The PDK used here is IHP SG13G2 with a modified .lib file: the timing, capacitance and power values were changed, while the .lef, .gds and wire RC files are unchanged. All results below are for the modified .lib, and differ from what the original PDK gives.

## src/rtl/ball_seq_ctrl_if.sv

```systemverilog
// Ball datapath link: border-collision levels in, centring and
// direction commands out.
interface ball_seq_ctrl_if;
  logic horiz_collide;
  logic vert_collide;
  logic ball_reset;
  logic ball_up;
  logic ball_down;
  logic ball_left;
  logic ball_right;

  modport master (
    input  horiz_collide,
    input  vert_collide,
    output ball_reset,
    output ball_up,
    output ball_down,
    output ball_left,
    output ball_right
  );

  modport slave (
    output horiz_collide,
    output vert_collide,
    input  ball_reset,
    input  ball_up,
    input  ball_down,
    input  ball_left,
    input  ball_right
  );
endinterface

```

## src/rtl/ball_seq_ctrl.sv

```systemverilog
// Game sequencer: button sync/debounce, frame ticks, hit detection
// and the IDLE/SERVE/PLAY/HIT/OVER state machine.
module ball_seq_ctrl #(
  parameter int DEBOUNCE_CYCLES = 250000,
  parameter int SERVE_FRAMES    = 60,
  parameter int HIT_FRAMES      = 30,
  parameter int LIVES           = 3
) (
  input  logic            clk,
  input  logic            reset,
  input  logic            vsync,
  input  logic            up,
  input  logic            down,
  input  logic            left,
  input  logic            right,
  ball_seq_ctrl_if.master bif,
  output logic [2:0]      state,
  output logic [1:0]      lives
);

  localparam int CW = $clog2(DEBOUNCE_CYCLES + 1);
  localparam logic [CW-1:0] CNT_MAX = CW'(DEBOUNCE_CYCLES - 1);
  localparam logic [7:0] SF = 8'(SERVE_FRAMES);
  localparam logic [7:0] HF = 8'(HIT_FRAMES);
  localparam logic [1:0] LIVES_INIT = 2'(LIVES);

  typedef enum logic [2:0] {
    IDLE  = 3'd0,
    SERVE = 3'd1,
    PLAY  = 3'd2,
    HIT   = 3'd3,
    OVER  = 3'd4
  } state_t;

  // button bits: [3]=up [2]=down [1]=left [0]=right
  logic [3:0]    btn_s1_q, btn_s2_q;
  logic [3:0]    db_q, db_d;
  logic [CW-1:0] cnt_q [4];
  logic [CW-1:0] cnt_d [4];
  logic          vs_s1_q, vs_s2_q, vs_s3_q;
  logic          col_q;
  logic          press_q, press_d;
  logic          tick_q, tick_d;
  logic          hit_q, hit_d;
  state_t        state_q, state_d;
  logic [1:0]    lives_q, lives_d;
  logic [7:0]    fc_q, fc_d, fc_inc;
  logic          brst_q, brst_d;
  logic [3:0]    dir_q, dir_d;
  logic          col;

  assign col = bif.horiz_collide | bif.vert_collide;

  // Counter runs only while the synced level disagrees with db.
  always_comb begin
    db_d  = db_q;
    cnt_d = '{default: '0};
    for (int i = 0; i < 4; i++) begin
      if (btn_s2_q[i] != db_q[i]) begin
        if (cnt_q[i] == CNT_MAX) begin
          db_d[i] = btn_s2_q[i];
        end else begin
          cnt_d[i] = cnt_q[i] + 1'b1;
        end
      end
    end
  end

  always_comb begin
    press_d = |(db_d & ~db_q);
    tick_d  = vs_s2_q & ~vs_s3_q;
    hit_d   = col & ~col_q;
  end

  assign fc_inc = (fc_q == 8'hFF) ? 8'hFF : fc_q + 8'd1;

  always_comb begin
    state_d = state_q;
    lives_d = lives_q;
    fc_d    = fc_q;
    unique case (state_q)
      IDLE: begin
        if (press_q) begin
          state_d = SERVE;
          lives_d = LIVES_INIT;
          fc_d    = '0;
        end
      end
      SERVE: begin
        if (tick_q) begin
          if (fc_inc >= SF) begin
            state_d = PLAY;
            fc_d    = '0;
          end else begin
            fc_d = fc_inc;
          end
        end
      end
      PLAY: begin
        if (hit_q) begin
          state_d = HIT;
          lives_d = lives_q - 2'd1;
          fc_d    = '0;
        end
      end
      HIT: begin
        if (tick_q) begin
          if (fc_inc >= HF) begin
            state_d = (lives_q != 2'd0) ? SERVE : OVER;
            fc_d    = '0;
          end else begin
            fc_d = fc_inc;
          end
        end
      end
      OVER: begin
        lives_d = '0;
        if (press_q) state_d = IDLE;
      end
      default: begin
        state_d = IDLE;
        lives_d = '0;
        fc_d    = '0;
      end
    endcase
  end

  // Outputs decode the next state so they line up with state_q.
  always_comb begin
    dir_d  = '0;
    brst_d = !(state_d == PLAY || state_d == HIT);
    if (state_d == PLAY) begin
      dir_d[3] = db_q[3] & ~db_q[2];
      dir_d[2] = db_q[2] & ~db_q[3];
      dir_d[1] = db_q[1] & ~db_q[0];
      dir_d[0] = db_q[0] & ~db_q[1];
    end
  end

  always_ff @(posedge clk or posedge reset) begin
    if (reset) begin
      btn_s1_q <= '0;
      btn_s2_q <= '0;
      db_q     <= '0;
      cnt_q    <= '{default: '0};
      vs_s1_q  <= 1'b0;
      vs_s2_q  <= 1'b0;
      vs_s3_q  <= 1'b0;
      col_q    <= 1'b0;
      press_q  <= 1'b0;
      tick_q   <= 1'b0;
      hit_q    <= 1'b0;
      state_q  <= IDLE;
      lives_q  <= '0;
      fc_q     <= '0;
      brst_q   <= 1'b1;
      dir_q    <= '0;
    end else begin
      btn_s1_q <= {up, down, left, right};
      btn_s2_q <= btn_s1_q;
      db_q     <= db_d;
      cnt_q    <= cnt_d;
      vs_s1_q  <= vsync;
      vs_s2_q  <= vs_s1_q;
      vs_s3_q  <= vs_s2_q;
      col_q    <= col;
      press_q  <= press_d;
      tick_q   <= tick_d;
      hit_q    <= hit_d;
      state_q  <= state_d;
      lives_q  <= lives_d;
      fc_q     <= fc_d;
      brst_q   <= brst_d;
      dir_q    <= dir_d;
    end
  end

  assign state          = state_q;
  assign lives          = lives_q;
  assign bif.ball_reset = brst_q;
  assign bif.ball_up    = dir_q[3];
  assign bif.ball_down  = dir_q[2];
  assign bif.ball_left  = dir_q[1];
  assign bif.ball_right = dir_q[0];

endmodule
```

## src/flat_wrapper.sv

```systemverilog
// flat-port wrapper written by rule: the top's interface ports become plain ports
module ball_seq_ctrl_flat 
#(
  parameter int DEBOUNCE_CYCLES = 250000,
  parameter int SERVE_FRAMES    = 60,
  parameter int HIT_FRAMES      = 30,
  parameter int LIVES           = 3
)
  (clk, reset, vsync, up, down, left, right, state, lives, bif_horiz_collide, bif_vert_collide, bif_ball_reset, bif_ball_up, bif_ball_down, bif_ball_left, bif_ball_right);
  ball_seq_ctrl_if bif_i ();
  input  logic clk;
  input  logic reset;
  input  logic vsync;
  input  logic up;
  input  logic down;
  input  logic left;
  input  logic right;
  output logic [2:0] state;
  output logic [1:0] lives;
  input wire logic [$bits(bif_i.horiz_collide)-1:0] bif_horiz_collide;
  input wire logic [$bits(bif_i.vert_collide)-1:0] bif_vert_collide;
  output wire logic [$bits(bif_i.ball_reset)-1:0] bif_ball_reset;
  output wire logic [$bits(bif_i.ball_up)-1:0] bif_ball_up;
  output wire logic [$bits(bif_i.ball_down)-1:0] bif_ball_down;
  output wire logic [$bits(bif_i.ball_left)-1:0] bif_ball_left;
  output wire logic [$bits(bif_i.ball_right)-1:0] bif_ball_right;
  assign bif_i.horiz_collide = bif_horiz_collide;
  assign bif_i.vert_collide = bif_vert_collide;
  assign bif_ball_reset = bif_i.ball_reset;
  assign bif_ball_up = bif_i.ball_up;
  assign bif_ball_down = bif_i.ball_down;
  assign bif_ball_left = bif_i.ball_left;
  assign bif_ball_right = bif_i.ball_right;
  ball_seq_ctrl #(.DEBOUNCE_CYCLES(DEBOUNCE_CYCLES), .SERVE_FRAMES(SERVE_FRAMES), .HIT_FRAMES(HIT_FRAMES), .LIVES(LIVES)) u_core (.clk(clk), .reset(reset), .vsync(vsync), .up(up), .down(down), .left(left), .right(right), .bif(bif_i), .state(state), .lives(lives));
endmodule
```

## config.mk

```make
export PLATFORM = ihp-sg13g2
export DESIGN_NAME = ball_seq_ctrl_flat
export DESIGN_NICKNAME = d
export VERILOG_FILES = /design/src/rtl/ball_seq_ctrl_if.sv /design/src/rtl/ball_seq_ctrl.sv /design/src/flat_wrapper.sv
export SDC_FILE = /design/constraint.sdc
export NUM_CORES = 1
export LEC_CHECK = 0
export ABC_AREA = 1
export BUFFER_PORTS_ARGS = -buffer_cell sg13g2_buf_2
export CAP_MARGIN = 40
export CORE_MARGIN = 20
export CORE_UTILIZATION = 25
export CTS_BUF_LIST = sg13g2_buf_16
export DETAILED_ROUTE_END_ITERATION = 10
export LIB_FILES = /design/modified/sg13g2_stdcell_typ_1p20V_25C.lib
export PLACE_DENSITY = 0.51
export SLEW_MARGIN = 15
export SYNTH_ARGS = -nofsm -noshare
export SYNTH_HDL_FRONTEND = slang
export SYNTH_SLANG_ARGS = --single-unit
```

## constraint.sdc

```tcl
create_clock -name clk -period 3.3 [get_ports clk]
set_clock_uncertainty 0.2 [all_clocks]
set_input_delay 0.165 -clock clk [delete_from_list [all_inputs] [get_ports clk]]
set_output_delay 0.165 -clock clk [all_outputs]
set_load 0.02 [all_outputs]
```

## ihp-sg13g2_excerpts/config.mk

```make
# From ihp-sg13g2/config.mk (excerpt)
# The design's config.mk overrides what is set with ?=.
export DONT_USE_CELLS += \
sg13g2_lgcp_1 \
sg13g2_sighold \
sg13g2_slgcp_1 \
sg13g2_dfrbp_2
export MIN_ROUTING_LAYER    ?= Metal2
export MAX_ROUTING_LAYER    ?= Metal5
```

## ihp-sg13g2_excerpts/tech.lef

```lef
# From ihp-sg13g2/lef/sg13g2_tech.lef (excerpt)
LAYER Metal2
  TYPE ROUTING ;
  DIRECTION VERTICAL ;
  PITCH 0.48 ;
  WIDTH 0.20 ;
END Metal2
LAYER Metal3
  TYPE ROUTING ;
  DIRECTION HORIZONTAL ;
  PITCH 0.42 ;
  WIDTH 0.20 ;
END Metal3
LAYER Metal4
  TYPE ROUTING ;
  DIRECTION VERTICAL ;
  PITCH 0.48 ;
  WIDTH 0.20 ;
END Metal4
LAYER Metal5
  TYPE ROUTING ;
  DIRECTION HORIZONTAL ;
  PITCH 0.42 ;
  WIDTH 0.20 ;
END Metal5
# From ihp-sg13g2/lef/sg13g2_stdcell.lef (excerpt)
SITE CoreSite
  CLASS CORE ;
  SIZE 0.48 BY 3.78 ;
END CoreSite
```

## ihp-sg13g2_excerpts/setRC.tcl

```tcl
# From ihp-sg13g2/setRC.tcl (excerpt)
# Resistance in kohm and capacitance in pF, per um of wire. Final timing uses extracted values instead.
set_layer_rc -layer Metal2 -resistance 2.53519E-03 -capacitance 1.69121E-04
set_layer_rc -layer Metal3 -resistance 1.54329E-03 -capacitance 1.82832E-04
set_layer_rc -layer Metal4 -resistance 6.31424E-04 -capacitance 1.66454E-04
set_layer_rc -layer Metal5 -resistance 6.84051E-04 -capacitance 8.57431E-05
set_wire_rc -signal -resistance 2.07259E-03 -capacitance 1.73072E-04
set_wire_rc -clock -resistance 2.48603E-03 -capacitance 1.44812E-04
```

## ihp-sg13g2_excerpts/modified/cells.lib

```liberty
/* modified .lib (not the original values) */
/* An excerpt, not the whole library; the values are the modified ones that the flow read. It holds,
   for a selection of cell families, the type with the most instances after synthesis of the first
   run. Some cells of the worst setup path after layout of the first run are included. Some of that
   path's arcs have their delay table, with only the index points near the path's slews and loads.
   The other tables are samples, cut to their first index points. Everything else is left out. */
/* /design/modified/sg13g2_stdcell_typ_1p20V_25C.lib (modified) */
library (sg13g2_stdcell_typ_1p20V_25C) {
  delay_model : table_lookup;
  capacitive_load_unit (1,pf);
  leakage_power_unit : "1pW";
  time_unit : "1ns";
  voltage_unit : "1V";
  nom_voltage : 1.2;
  power_lut_template (POWER_7x7ds1) {
    variable_1 : input_transition_time;
    variable_2 : total_output_net_capacitance;
  }
  lu_table_template (TIMING_DELAY_7x7ds1) {
    variable_1 : input_net_transition;
    variable_2 : total_output_net_capacitance;
  }
  power_lut_template (passive_POWER_7x1ds1) {
    variable_1 : input_transition_time;
  }
  cell (sg13g2_a21oi_1) {
    area : 9.072;
    cell_leakage_power : 192.321;
    pin (Y) {
      direction : "output";
      function : "!((A1*A2)+B1)";
      timing () {
        related_pin : "A1";
        timing_sense : negative_unate;
        timing_type : combinational;
        cell_rise (TIMING_DELAY_7x7ds1) {
          index_1 ("0.0186, 0.0966");
          index_2 ("0.001, 0.0234");
          values ( \
            "0.0628597, 0.239462", \
            "0.0973481, 0.282957" \
          );
        }
      }
    }
    pin (A1) {
      direction : "input";
      capacitance : 0.00298378;
    }
    pin (A2) {
      direction : "input";
      capacitance : 0.003019;
    }
    pin (B1) {
      direction : "input";
      capacitance : 0.00284951;
    }
  }
  cell (sg13g2_buf_1) {
    area : 7.2576;
    cell_leakage_power : 98.1821;
    pin (X) {
      direction : "output";
      function : "A";
      timing () {
        related_pin : "A";
        timing_sense : positive_unate;
        timing_type : combinational;
        cell_rise (TIMING_DELAY_7x7ds1) {
          index_1 ("0.0186, 0.0966");
          index_2 ("0.001, 0.0234");
          values ( \
            "0.05318, 0.123387", \
            "0.0887825, 0.159674" \
          );
        }
      }
    }
    pin (A) {
      direction : "input";
      capacitance : 0.00183335;
    }
  }
  cell (sg13g2_dfrbpq_1) {
    area : 48.9888;
    cell_leakage_power : 684.091;
    pin (Q) {
      direction : "output";
      function : "IQ";
      timing () {
        related_pin : "CLK";
        timing_sense : non_unate;
        timing_type : rising_edge;
        cell_rise (TIMING_DELAY_7x7ds1) {
          index_1 ("0.0186, 0.0966, 0.174");
          index_2 ("0.001, 0.0234");
          values ( \
            "0.236031, 0.33455", \
            "0.292763, 0.39215", \
            "0.331524, 0.430727" \
          );
        }
      }
    }
    pin (CLK) {
      direction : "input";
      capacitance : 0.00204956;
      internal_power () {
        rise_power (passive_POWER_7x1ds1) {
          index_1 ("0.0186, 0.0966, 0.174");
          values ( \
            "0.00961072, 0.00927463, 0.0092976" \
          );
        }
      }
    }
    pin (D) {
      direction : "input";
      capacitance : 0.00105052;
    }
    pin (RESET_B) {
      direction : "input";
      capacitance : 0.00376413;
    }
    ff (IQ,IQN) {
      clear : "RESET_B'";
      clocked_on : "CLK";
      next_state : "D";
    }
  }
  cell (sg13g2_inv_1) {
    area : 5.4432;
    cell_leakage_power : 100.175;
    pin (Y) {
      direction : "output";
      function : "!(A)";
      timing () {
        related_pin : "A";
        timing_sense : negative_unate;
        timing_type : combinational;
        cell_rise (TIMING_DELAY_7x7ds1) {
          index_1 ("0.0186, 0.0966, 0.174");
          index_2 ("0.001, 0.0234, 0.039");
          values ( \
            "0.0197421, 0.081501, 0.123012", \
            "0.0382401, 0.122284, 0.165448", \
            "0.0474809, 0.154589, 0.202788" \
          );
        }
      }
      internal_power () {
        related_pin : "A";
        rise_power (POWER_7x7ds1) {
          index_1 ("0.0186, 0.0966");
          index_2 ("0.001, 0.0234, 0.039");
          values ( \
            "0.00119951, 0.0015425, 0.00153778", \
            "0.00119916, 0.00135157, 0.00141213" \
          );
        }
      }
    }
    pin (A) {
      direction : "input";
      capacitance : 0.00235131;
    }
  }
  cell (sg13g2_nand2_1) {
    area : 7.2576;
    cell_leakage_power : 77.1833;
    pin (Y) {
      direction : "output";
      function : "!(A*B)";
    }
    pin (A) {
      direction : "input";
      capacitance : 0.00274163;
    }
    pin (B) {
      direction : "input";
      capacitance : 0.00282921;
    }
  }
  cell (sg13g2_nand2_2) {
    area : 10.8864;
    pin (Y) {
      direction : "output";
      function : "!(A*B)";
      timing () {
        related_pin : "A";
        timing_sense : negative_unate;
        timing_type : combinational;
        cell_fall (TIMING_DELAY_7x7ds1) {
          index_1 ("0.0966, 0.174");
          index_2 ("0.001, 0.0468");
          values ( \
            "0.0510974, 0.178379", \
            "0.0634824, 0.216135" \
          );
        }
      }
    }
    pin (A) {
      direction : "input";
      capacitance : 0.00531204;
    }
    pin (B) {
      direction : "input";
      capacitance : 0.00542747;
    }
  }
  cell (sg13g2_nor2_1) {
    area : 7.2576;
    cell_leakage_power : 65.5096;
    pin (Y) {
      direction : "output";
      function : "!(A+B)";
      timing () {
        related_pin : "B";
        timing_sense : negative_unate;
        timing_type : combinational;
        cell_fall (TIMING_DELAY_7x7ds1) {
          index_1 ("0.0186, 0.0966");
          index_2 ("0.001, 0.0234");
          values ( \
            "0.0182091, 0.0612047", \
            "0.0358531, 0.0994182" \
          );
        }
      }
      internal_power () {
        related_pin : "B";
        rise_power (POWER_7x7ds1) {
          index_1 ("0.0186, 0.0966, 0.174");
          index_2 ("0.001, 0.0234");
          values ( \
            "0.00231879, 0.0027525", \
            "0.0022322, 0.00248956", \
            "0.00239216, 0.0024666" \
          );
        }
      }
    }
    pin (A) {
      direction : "input";
      capacitance : 0.00240214;
    }
    pin (B) {
      direction : "input";
      capacitance : 0.00230606;
    }
  }
  cell (sg13g2_nor2b_1) {
    area : 9.072;
    pin (Y) {
      direction : "output";
      function : "!(A+!B_N)";
      timing () {
        related_pin : "A";
        timing_sense : negative_unate;
        timing_type : combinational;
        cell_rise (TIMING_DELAY_7x7ds1) {
          index_1 ("0.0186, 0.0966, 0.174");
          index_2 ("0.001, 0.0234, 0.039");
          values ( \
            "0.0293173, 0.139513, 0.214352", \
            "0.0483509, 0.168789, 0.243724", \
            "0.0586115, 0.196546, 0.272662" \
          );
        }
      }
    }
    pin (A) {
      direction : "input";
      capacitance : 0.00230955;
    }
    pin (B_N) {
      direction : "input";
      capacitance : 0.00179008;
    }
  }
  cell (sg13g2_nor3_1) {
    area : 9.072;
    pin (Y) {
      direction : "output";
      function : "!(A+B+C)";
      timing () {
        related_pin : "C";
        timing_sense : negative_unate;
        timing_type : combinational;
        cell_rise (TIMING_DELAY_7x7ds1) {
          index_1 ("0.0186, 0.0966");
          index_2 ("0.001, 0.0234");
          values ( \
            "0.0456251, 0.212399", \
            "0.0663402, 0.236816" \
          );
        }
      }
    }
    pin (A) {
      direction : "input";
      capacitance : 0.00237867;
    }
    pin (B) {
      direction : "input";
      capacitance : 0.00238759;
    }
    pin (C) {
      direction : "input";
      capacitance : 0.00229002;
    }
  }
  cell (sg13g2_nor4_2) {
    area : 21.7728;
    pin (Y) {
      direction : "output";
      function : "!(A+B+C+D)";
      timing () {
        related_pin : "D";
        timing_sense : negative_unate;
        timing_type : combinational;
        cell_rise (TIMING_DELAY_7x7ds1) {
          index_1 ("0.0186, 0.0966, 0.174");
          index_2 ("0.001, 0.0468, 0.078");
          values ( \
            "0.0516807, 0.282129, 0.435439", \
            "0.0718259, 0.303391, 0.457293", \
            "0.0866603, 0.326054, 0.479807" \
          );
        }
      }
    }
    pin (A) {
      direction : "input";
      capacitance : 0.00454952;
    }
    pin (B) {
      direction : "input";
      capacitance : 0.00451656;
    }
    pin (C) {
      direction : "input";
      capacitance : 0.00448093;
    }
    pin (D) {
      direction : "input";
      capacitance : 0.00437184;
    }
  }
  cell (sg13g2_o21ai_1) {
    area : 9.072;
    cell_leakage_power : 113.976;
    pin (Y) {
      direction : "output";
      function : "!((A1+A2)*B1)";
      timing () {
        related_pin : "A1";
        timing_sense : negative_unate;
        timing_type : combinational;
        cell_rise (TIMING_DELAY_7x7ds1) {
          index_1 ("0.0186, 0.0966, 0.174");
          index_2 ("0.001, 0.0234");
          values ( \
            "0.0588205, 0.196792", \
            "0.0839065, 0.225308", \
            "0.100218, 0.249713" \
          );
        }
      }
    }
    pin (A1) {
      direction : "input";
      capacitance : 0.00333783;
    }
    pin (A2) {
      direction : "input";
      capacitance : 0.00330719;
    }
    pin (B1) {
      direction : "input";
      capacitance : 0.00317753;
    }
  }
  cell (sg13g2_or2_1) {
    area : 9.072;
    cell_leakage_power : 93.0649;
    pin (X) {
      direction : "output";
      function : "(A+B)";
      timing () {
        related_pin : "A";
        timing_sense : positive_unate;
        timing_type : combinational;
        cell_rise (TIMING_DELAY_7x7ds1) {
          index_1 ("0.0186, 0.0966");
          index_2 ("0.001, 0.0234, 0.039");
          values ( \
            "0.060876, 0.132128, 0.179036", \
            "0.101013, 0.17283, 0.219795" \
          );
        }
      }
    }
    pin (A) {
      direction : "input";
      capacitance : 0.0021725;
    }
    pin (B) {
      direction : "input";
      capacitance : 0.00202147;
    }
  }
  cell (sg13g2_xnor2_1) {
    area : 14.5152;
    cell_leakage_power : 286.307;
    pin (Y) {
      direction : "output";
      function : "!(A^B)";
      timing () {
        related_pin : "A";
        timing_sense : non_unate;
        timing_type : combinational;
        cell_rise (TIMING_DELAY_7x7ds1) {
          index_1 ("0.0186, 0.0966");
          index_2 ("0.001, 0.0234");
          values ( \
            "0.0794183, 0.272166", \
            "0.119629, 0.319131" \
          );
        }
      }
    }
    pin (A) {
      direction : "input";
      capacitance : 0.00562179;
    }
    pin (B) {
      direction : "input";
      capacitance : 0.00508831;
    }
  }
}
```

# results with the modified .lib
======== Cells and area after synthesis of the first run, for the excerpt's cell types ========
instances and area
  library cell     number  total area (µm²)
  nor2_1           112     812.9
  inv_1            110     598.8
  dfrbpq_1         107     5241.8
  nor3_1           83      753.0
  nand2_1          33      239.5
  nand2_2          16      174.2
  nor4_2           12      261.3
  o21ai_1          10      90.7
  nor2b_1          8       72.6
  a21oi_1          5       45.4
  buf_1            5       36.3
  xnor2_1          2       29.0
  or2_1            1       9.1
  other types (8)  46      498.8
  all cells        550     8863.2

======== Slew, load and delay along the final worst setup path of the first run ========
With extracted wires. A load is pins plus wire; the timer also models wire resistance, so a delay can differ from the table's value at that load.
start of the path
  path kind ............................... register -> register
  clock arrival at the launching flip-flop .. 0.2138 ns
arc by arc
  library cell  arc       edge in and out  wire delay to the input (ns)  input slew (ns)  output load (pF)  cell delay (ns)  arrival at the output (ns)
  dfrbpq_1      CLK to Q  rise to rise     0.0000                        0.0255           0.0147            0.3014           0.5152
  nand2_2       A to Y    rise to fall     0.0002                        0.1030           0.0103            0.0784           0.5938
  nor4_2        D to Y    fall to rise     0.0001                        0.0576           0.0152            0.1333           0.7272
  nand2_2       A to Y    rise to fall     0.0002                        0.1515           0.0118            0.0942           0.8216
  nor4_2        D to Y    fall to rise     0.0000                        0.0695           0.0134            0.1274           0.9490
  nand2_2       A to Y    rise to fall     0.0001                        0.1410           0.0153            0.1023           1.0514
  nor4_2        D to Y    fall to rise     0.0002                        0.0778           0.0148            0.1364           1.1880
  nand2_2       A to Y    rise to fall     0.0002                        0.1501           0.0197            0.1186           1.3068
  nor2b_1       A to Y    fall to rise     0.0003                        0.0929           0.0069            0.0790           1.3861
  nor2_1        B to Y    rise to fall     0.0000                        0.0698           0.0032            0.0354           1.4215
  nor3_1        C to Y    fall to rise     0.0000                        0.0246           0.0019            0.0536           1.4752
end of the path
  data arrival time ....................... 1.4752 ns
  data required time ...................... 3.1254 ns
  slack ................................... 1.6502 ns

# results with the modified .lib
==> results of run 1 <==
-- Yosys cell counts, types with 8 or more instances --
cell type	number	share of area, %
sg13g2_nor4_1	17	2.1
sg13g2_nor3_1	83	8.5
sg13g2_nor2b_1	8	0.82
sg13g2_nor4_2	12	2.9
sg13g2_nor2_1	112	9.2
sg13g2_nand3_1	9	0.92
sg13g2_dfrbpq_1	107	59
sg13g2_inv_1	110	6.8
sg13g2_nand4_1	8	0.98
sg13g2_nand2_1	33	2.7
sg13g2_o21ai_1	10	1.0
sg13g2_nand2_2	16	2.0
-- power breakdown --
group	switching, uW	internal, uW
clock	307	531
sequential	5.58	1540
combinational	27.8	13.8
-- cell families after synthesis --
| logic type | Yosys count |
|---|---|
| AO/OA/AOI/OAI | 19 |
| flip-flops | 107 |
| XOR/XNOR | 2 |
| AND/OR/NAND/NOR | 306 |
| buffers and inverters | 116 |
-- worst paths after layout --
path                       cells after the start  slack (ns)                  to
min in group asynchronous                      3        0.24    u_core.cnt_q[22]
hold reg to reg                                0        0.09  u_core.btn_s2_q[3]
setup / recovery                              10        1.65    u_core.cnt_q[69]
hold / removal                                 0        0.09  u_core.btn_s2_q[3]
max in group asynchronous                      6        1.97    u_core.cnt_q[10]
setup reg to reg                              10        1.65    u_core.cnt_q[69]
-- stage by stage --
step | hold WS [ns] | utilization, % | instance area, um2 | power, uW
floorplan | 0.0137 | - | 8860 | 1580
CTS | 0.0900 | 28.9 | 10000 | 2450
finish | 0.0906 | 28.9 | 10000 | 2430
global route | 0.0970 | 28.9 | 10000 | 2500
global placement | 0.0797 | 26.3 | 9130 | 1600
detailed placement | 0.0796 | 26.3 | 9130 | 1600
-- area by class of cell --
type                       count  share of cell area (%)
sequential                   107                    52.2
multi-input combinational    327                    29.7
clock buffer                  17                    7.68
inverter                     110                    5.96
timing repair buffer          45                    4.21
clock inverter                 5                   0.271
-- registers in the layout, indices dropped and copies added (netlist names) --
signal,count
u_core.lives,2
u_core.tick_q,1
u_core.db_q,4
u_core.btn_s1_q,4
u_core.col_q,1
u_core.cnt_q,72
u_core.dir_q,4
u_core.vs_s3_q,1
u_core.fc_q,6
u_core.vs_s1_q,1
u_core.btn_s2_q,4
u_core.bif.ball_reset,1
u_core.state,3
u_core.press_q,1
u_core.hit_q,1
u_core.vs_s2_q,1
-- routing by layer --
metal	vias up	GRT usage, %
Metal1	1975	-
Metal2	1494	7.77
Metal3	15	5.83
Metal4	0	0
Metal5	-	0
-- worst reg2reg max path, stage by stage (launching register included) --
cell and delay (ns):
sg13g2_dfrbpq_1 0.30, sg13g2_nand2_2 0.08, sg13g2_nor4_2 0.13, sg13g2_nand2_2 0.09, sg13g2_nor4_2 0.13, sg13g2_nand2_2 0.10, sg13g2_nor4_2 0.14, sg13g2_nand2_2 0.12
sg13g2_nor2b_1 0.08, sg13g2_nor2_1 0.04, sg13g2_nor3_1 0.05
==> flow_summary.toml, run 1 <==
[run_status]
outcome = "finished with violations"
violations = "fanout limit"

[critical_path]
worstSetupPathType = "register to register"
regToRegStartpoint = "u_core.cnt_q[54]"
worstPathArrival_ns = 1.48
endpoint_kind = "register"
critical_path.n_buffers_inverters = 0
critPathMaxStageDelay_ns = 0.30
worstSetupStartpointType = "register"
path_delay_family = "simple AND/OR/NAND/NOR gates"
cp_max_fo = 5
worst-endpoint-required_ns = 3.13
critical_path.cell_chain = "nand2_2, nor4_2, nand2_2, nor4_2, nand2_2, nor4_2, nand2_2, nor2b_1, nor2_1, nor3_1"
critPathLaunch = "u_core.cnt_q[54]"
timing.critical_path.slowest_stage_cell = "sg13g2_dfrbpq_1"
timing.critical_path.mode_cell = "sg13g2_nand2_2"

[yosys]
synth-compound-area-share_pct = 2.02
postSynth.topFlopCell = "sg13g2_dfrbpq_1"
postSynthCellCount = 550
synthesis.area_per_instance_um2 = 16.1
syn_nets = 559
xor_and_xnor_fraction_of_the_mapped_netlist_area_pct = 0.328
synth_comb_area_leader = "simple AND/OR/NAND/NOR gates"
synth.area.mux_share_pct = 0
yosys.cell_types.count = 21
synthesis.area_um2 = 8860
synth_seq_cells = 107
synth_sequential_area_ratio_pct = 59.1
yosys.area_share.simple_pct = 31.2
synth.yosys.warnings = 1

[clock_network]
post-cts-setup-buffer-count = 0
cts.reportedPaths.clkPinSlew_ns = 0.03
cts.root.buffer_cell = "sg13g2_buf_16"
ctsResizeCount = 0
cts_tree = "done"
clock_path_buffers = 2
cts_max_level = 4
cts_inserted_buffers = 17
clock_latency_late_sink_ns = 0.21
cts.hold.buffers_added = 7
cts_sinks = 107

[placement]
post_placement_cell_count = 582
port-buffer-count = 18
place_congestion = 0.457
place_worst_setup_slack_ns = 1.64
dpl.hpwl_um = 9430

[floorplanning]
rows = 49
initial_core_utilization_pct = 25.5
core_area_um2 = 34800
floorplan.die.width_um = 228
boundaryPins = 19
die_area_um2 = 52100
tap-cell-count = 0
vertical_extent_of_the_die_um = 228

[cells_and_area]
most_frequent_cells_in_the_layout = "sg13g2_inv_1 (115), sg13g2_nor2_1 (112), sg13g2_dfrbpq_1 (107)"
num-nets-final = 617
n_antenna_cell = 0
synthToLayoutAreaGrowth_pct = 13.3
fill_cells = 2302
layout.area.seq_um2 = 5240
mostFrequentLayoutCell = "sg13g2_inv_1"
area_taken_by_multi_input_logic_gates_um2 = 2980
finish.cell_count_without_fillers = 611
fraction_of_layout_cells_with_a_size_suffix_above_1_pct = 10.8

[detailed_routing]
wl_metal2_um = 6560
drt_drc_violations_left = 0
detail_route.wirelength_um = 12500
num_vias = 3484
wl_metal4_um = 73
postRouteAntennaNets = 0
topRoutingLayerUsed = "Metal4"
firstDrtPassIters = 4
vias_per_cell = 5.70
drt-initial-drc-count = 83
wl_per_cell_um = 20.4
metal3_length_um = 5820

[timing]
tightest_slew_ns = 0.317
number_of_max_fanout_violations_in_the_final_report = 1
finalSetupViolCount = 0
fmaxAchievable_ghz = 0.606
max_transition_margin_pct = 87.4
post-route-worst-setup-slack_ns = 1.65
setup-tns-final_ns = 0
final_min_period_ns = 1.65
report.final.slew_viol_count = 0
final_count_of_hold_timing_violations = 0
fin_crit_sh_pct = 50.0
grt_setup_unrepaired = "no"

[min_path]
min_from = "u_core.btn_s1_q[3]"
hold_path.class = "register to register"

[power_and_ir_drop]
p_leak_uw = 2.00
pwr_density_cell_nw_per_um2 = 242
max-vdd-ir-drop_uv = 3210

[global_routing]
grt_max_degree = 17
gr-usage-all-layers_pct = 3.35
gr-total-overflow = 0
grt_pass1_wl_um = 20500
first_global_vias = 3681
grt_antenna_before_repair = 0

[run]
drv_cap = 0
No activity file was read; power rests on OpenSTA's default activity.
==> inputs of run 2 (changes only) <==
Settings changed: PLACE_DENSITY 0.51 to 0.52.
Clock period 3.3 ns to 1.4 ns, I/O delays scaled along.
# results with the modified .lib
==> flow_summary.toml, run 2 (synthesis results as in run 1) <==
[run_status]
outcome = "finished with violations"
violations = "fanout limit, setup timing"

[floorplanning]
boundaryPins = 19
die_area_um2 = 52100
floorplan.die.width_um = 228
initial_core_utilization_pct = 25.5
vertical_extent_of_the_die_um = 228
core_area_um2 = 34800
tap-cell-count = 0
rows = 49

[timing]
fin_crit_sh_pct = 113
final_min_period_ns = 1.58
post-route-worst-setup-slack_ns = -0.179
grt_setup_unrepaired = "yes"
tightest_slew_ns = 0.215
setup-tns-final_ns = -2.73
fmaxAchievable_ghz = 0.633
finalSetupViolCount = 30
report.final.slew_viol_count = 0
max_transition_margin_pct = 91.4
number_of_max_fanout_violations_in_the_final_report = 1
final_count_of_hold_timing_violations = 0
hold-worst-slack_ns = 0.0912

[critical_path]
cp_max_fo = 5
endpoint_kind = "register"
worst_r2r_path_depth = 10
worstSetupPathType = "register to register"
worstPathArrival_ns = 1.42
critical_path.reg2reg.endpoint = "u_core.cnt_q[15]"
worstSetupStartpointType = "register"
regToRegStartpoint = "u_core.cnt_q[1]"
critPathLaunch = "u_core.cnt_q[1]"
r2r_setup_slack_ns = -0.18
worst-endpoint-required_ns = 1.24

[global_routing]
first_global_vias = 4254
grt_pass1_wl_um = 24300
gr-total-overflow = 0
gr-usage-all-layers_pct = 3.94
grt_max_degree = 17
grt_antenna_before_repair = 0

[cells_and_area]
n_antenna_cell = 0
fraction_of_layout_cells_with_a_size_suffix_above_1_pct = 29.9
core_util_final_pct = 33.4
synthToLayoutAreaGrowth_pct = 31.2
num-nets-final = 738
mostFrequentLayoutCell = "sg13g2_buf_1"
max_reg_flops = 72
max_flop_register = "u_core.cnt_q"
reg.largest.list = "u_core.cnt_q x72, u_core.fc_q x6"
most_frequent_cells_in_the_layout = "sg13g2_buf_1 (116), sg13g2_dfrbpq_1 (99), sg13g2_inv_1 (94)"

[clock_network]
cts.reportedPaths.clkPinSlew_ns = 0.03
cts_max_level = 4
cts.root.buffer_cell = "sg13g2_buf_16"
cts_inserted_buffers = 17
clock_path_buffers = 2
cts_sinks = 107
clock_latency_late_sink_ns = 0.22
cts_tree = "done"

[power_and_ir_drop]
total_power_uw = 5750
max-vdd-ir-drop_uv = 8610
pwr_density_cell_nw_per_um2 = 495
p_leak_uw = 1.88

[detailed_routing]
wl_per_cell_um = 20.1
detail_route.wirelength_um = 14700
postRouteAntennaNets = 0
wl_metal2_um = 7930
wl_metal4_um = 212
num_vias = 4035
vias_per_cell = 5.51
firstDrtPassIters = 4
drt-initial-drc-count = 123
metal3_length_um = 6580
drt_drc_violations_left = 0

[run]
drv_cap = 0

[placement]
place_congestion = 0.464
port-buffer-count = 18
dpl.hpwl_um = 10300

[min_path]
destination_of_the_worst_hold_path = "u_core.vs_s2_q"
hold_path.class = "register to register"
min_delay_path_depth = 0
min_from = "u_core.vs_s1_q"
## run 2: changes by cell type in the layout (fill, tap and decap cells not counted), sizes merged
cell | before | now
dlygate4sd3 | 7 | 8
buf | 55 | 175
## run 2: worst max-delay path by stage
| stage | endpoint | slack, ns | cells past startpoint |
|---|---|---|---|
| 3_5_place_dp | u_core.dir_q[3] | -0.13 | 9 |
| 3_3_place_gp | u_core.dir_q[1] | -0.08 | 9 |
| 6_report | u_core.cnt_q[15] | -0.18 | 10 |
| 5_1_grt | u_core.cnt_q[51] | -0.30 | 11 |
| 4_1_cts | u_core.dir_q[2] | -0.11 | 9 |
| 2_1_floorplan | u_core.cnt_q[53] | -0.05 | 10 |
## run 2: cell type report
| class | count | area (um2) |
|---|---|---|
| clock inverter | 5 | 27.2 |
| timing repair buffer | 166 | 1380 |
| fill | 2274 | 23100 |
| sequential | 107 | 5260 |
| inverter | 110 | 651 |
| multi-input combinational | 327 | 3540 |
| clock buffer | 17 | 771 |
## run 2: layer usage
layer	track usage [%]	part of all wire, %	vias up
Metal5	0	0	-
Metal4	0.0339	1.4	0
Metal3	6.79	45	41
Metal2	9.17	54	1775
Metal1	-	-	2219
## run 2: repair_timing
| item | 4_1_cts | 5_1_grt |
|---|---|---|
| gates cloned | 0 | 0 |
| hold buffers | 8 | 0 |
| setup endpoints to repair | 34 | 68 |
| endpoints found under the hold margin | 9 | 0 |
| setup buffers | 24 | 39 |
| pin swaps | 15 | 40 |
| gates resized for setup | 42 | 107 |
## run 2: critical path: stages, from the launching register on
cell,delay (ns)
sg13g2_dfrbpq_1,0.27
sg13g2_nand2_2,0.07
sg13g2_nor4_2,0.13
sg13g2_nand2_2,0.07
sg13g2_nor4_2,0.10
sg13g2_nand2_2,0.07
sg13g2_nor4_2,0.10
sg13g2_nand2_2,0.15
sg13g2_nor3_2,0.11
sg13g2_buf_1,0.10
sg13g2_nor3_2,0.03
## run 2: where the power goes
group / internal [uW] / switching [uW] / total (uW)
logic: 42.2 / 77.3 / 120
registers: 3630 / 12.5 / 3640
clock network: 1250 / 738 / 1990
## run 2: metrics by stage
stage | area, um2 | instances | setup slack (ns)
after floorplan | 8900 | 550 | -0.0476
after global placement | 9810 | 670 | -0.0800
after detailed placement | 9810 | 670 | -0.131
after CTS | 11100 | 721 | -0.113
after global routing | 11600 | 732 | -0.302
final | 11600 | 732 | -0.179
==> inputs of run 3 (changes only) <==
--- a/config.mk
+++ b/config.mk
@@ -10,9 +10,9 @@
 export CAP_MARGIN = 40
 export CORE_MARGIN = 20
-export CORE_UTILIZATION = 25
+export CORE_UTILIZATION = 51
 export CTS_BUF_LIST = sg13g2_buf_16
 export DETAILED_ROUTE_END_ITERATION = 10
 export LIB_FILES = /design/modified/sg13g2_stdcell_typ_1p20V_25C.lib
-export PLACE_DENSITY = 0.52
+export PLACE_DENSITY = 0.8
 export SLEW_MARGIN = 15
 export SYNTH_ARGS = -nofsm -noshare
==> constraint.sdc (replaced) <==
create_clock -name clk -period 1.4 [get_ports clk]
set_clock_uncertainty 0.2 [all_clocks]
set_input_delay 0.07 -clock clk [delete_from_list [all_inputs] [get_ports clk]]
set_output_delay 0.07 -clock clk [all_outputs]
set_load 0.01 [all_outputs]
# results with the modified .lib
==> flow_summary.toml, run 3 (synthesis results as in run 1) <==
[timing]
grt_setup_unrepaired = "yes"
max_transition_margin_pct = 91.2
final_count_of_hold_timing_violations = 0
post-route-worst-setup-slack_ns = -0.306
report.final.slew_viol_count = 0
final_min_period_ns = 1.71
tightest_slew_ns = 0.221
finalSetupViolCount = 42
fin_crit_sh_pct = 122
fmaxAchievable_ghz = 0.586
number_of_max_fanout_violations_in_the_final_report = 1

[cells_and_area]
mostFrequentLayoutCell = "sg13g2_buf_1"
finish.cell_count_without_fillers = 754
n_antenna_cell = 0
num-nets-final = 760
core_util_final_pct = 70.4
area_taken_by_multi_input_logic_gates_um2 = 3590
most_frequent_cells_in_the_layout = "sg13g2_buf_1 (139), sg13g2_inv_1 (93), sg13g2_dfrbpq_1 (89)"
reg.largest.list = "u_core.cnt_q x72, u_core.fc_q x6"
max_reg_flops = 72
fill_cells = 690
fraction_of_layout_cells_with_a_size_suffix_above_1_pct = 31.7
post-route-cell-area_um2 = 11900
layout.area.seq_um2 = 5270
max_flop_register = "u_core.cnt_q"
synthToLayoutAreaGrowth_pct = 34.2

[floorplanning]
core_area_um2 = 16900
vertical_extent_of_the_die_um = 172
die_area_um2 = 29500
tap-cell-count = 0
floorplan.die.width_um = 172
rows = 34
boundaryPins = 19
initial_core_utilization_pct = 52.4

[detailed_routing]
detail_route.wirelength_um = 17800
num_vias = 4571
wl_per_cell_um = 23.6
drt_drc_violations_left = 0
drt-initial-drc-count = 301
firstDrtPassIters = 4
postRouteAntennaNets = 0
vias_per_cell = 6.06

[global_routing]
grt_antenna_before_repair = 0
grt_max_degree = 17
gr-total-overflow = 0
first_global_vias = 4258
grt_pass1_wl_um = 25500
gr-usage-all-layers_pct = 7.47

[placement]
postPlaceCellArea_um2 = 9740
dpl.hpwl_um = 10100
place_congestion = 0.482
port-buffer-count = 18
place_worst_setup_slack_ns = -0.191
post_placement_cell_count = 665

[min_path]
hold_path.class = "register to register"

[clock_network]
cts.reportedPaths.clkPinSlew_ns = 0.03
cts_sinks = 107
cts_inserted_buffers = 17
clock_path_buffers = 2
clock_latency_late_sink_ns = 0.21
cts.root.buffer_cell = "sg13g2_buf_16"
cts_max_level = 4
cts_tree = "done"

[critical_path]
cp_max_fo = 5
worstPathArrival_ns = 1.55
worstSetupPathType = "register to register"
endpoint_kind = "register"
worstSetupStartpointType = "register"
worst-endpoint-required_ns = 1.24

[run_status]
violations = "fanout limit, setup timing"
outcome = "finished with violations"

[power_and_ir_drop]
p_leak_uw = 0.488
total_power_uw = 5750
max-vdd-ir-drop_uv = 7450
pwr_density_cell_nw_per_um2 = 484

[run]
drv_cap = 0
## run 3: cell types whose count changed in the layout (fill, tap and decap cells not counted), sizes merged
cell,change
buf,+23
dlygate4sd3,-1
## run 3: cell type report
type                       count  area share (%)
clock inverter                 5           0.229
sequential                   107            44.4
clock buffer                  17            6.48
timing repair buffer         188            13.2
multi-input combinational    327            30.2
inverter                     110            5.55
## run 3: path summary, 6_finish.rpt
kind / start / end / slack [ns] / cells past startpoint
setup / recovery: u_core.cnt_q[55] / u_core.cnt_q[70] / -0.31 / 10
hold / removal: u_core.btn_s1_q[3] / u_core.btn_s2_q[3] / 0.09 / 0
setup reg to reg: u_core.cnt_q[55] / u_core.cnt_q[70] / -0.31 / 10
hold reg to reg: u_core.btn_s1_q[3] / u_core.btn_s2_q[3] / 0.09 / 0
max in group asynchronous: reset / u_core.lives[0] / 0.52 / 4
min in group asynchronous: reset / u_core.btn_s1_q[2] / 0.11 / 3
## run 3: critical path, cell delays in order, from the launching register on
cell	delay (ns)
sg13g2_dfrbpq_2	0.30
sg13g2_nand2_2	0.11
sg13g2_nor4_2	0.13
sg13g2_nand2_2	0.09
sg13g2_nor4_2	0.12
sg13g2_nand2_2	0.09
sg13g2_nor4_2	0.12
sg13g2_nand2_2	0.14
sg13g2_nor3_2	0.10
sg13g2_buf_1	0.11
sg13g2_nor3_2	0.03
## run 3: repair_timing
action,in CTS,in global routing
resized for setup,71,111
hold buffers,7,0
endpoints found under the hold margin,7,0
pin swaps,15,37
setup endpoints to repair,42,67
setup buffers,50,54
## run 3: power by group
group / total [uW] / switching [uW] / internal [uW]
logic: 144 / 91.8 / 51.7
registers: 3650 / 15.5 / 3630
clock network: 1960 / 708 / 1250
## run 3: per-layer routing
layer / vias to the layer above / wire length, um / GRT usage, %
Metal3: 184 / 6530 / 10.6
Metal4: 3 / 1100 / 0
Metal5: - / 24 / 0
Metal1: 2263 / - / -
Metal2: 2121 / 10100 / 20.5
## run 3: through the flow
| step | hold WS [ns] | TNS (ns) |
|---|---|---|
| after floorplan | -0.0813 | -0.506 |
| after global placement | -0.0156 | -0.652 |
| after detailed placement | -0.0166 | -2.80 |
| after CTS | 0.0939 | -2.46 |
| after global routing | 0.0966 | -10.88 |
| final | 0.0940 | -6.50 |
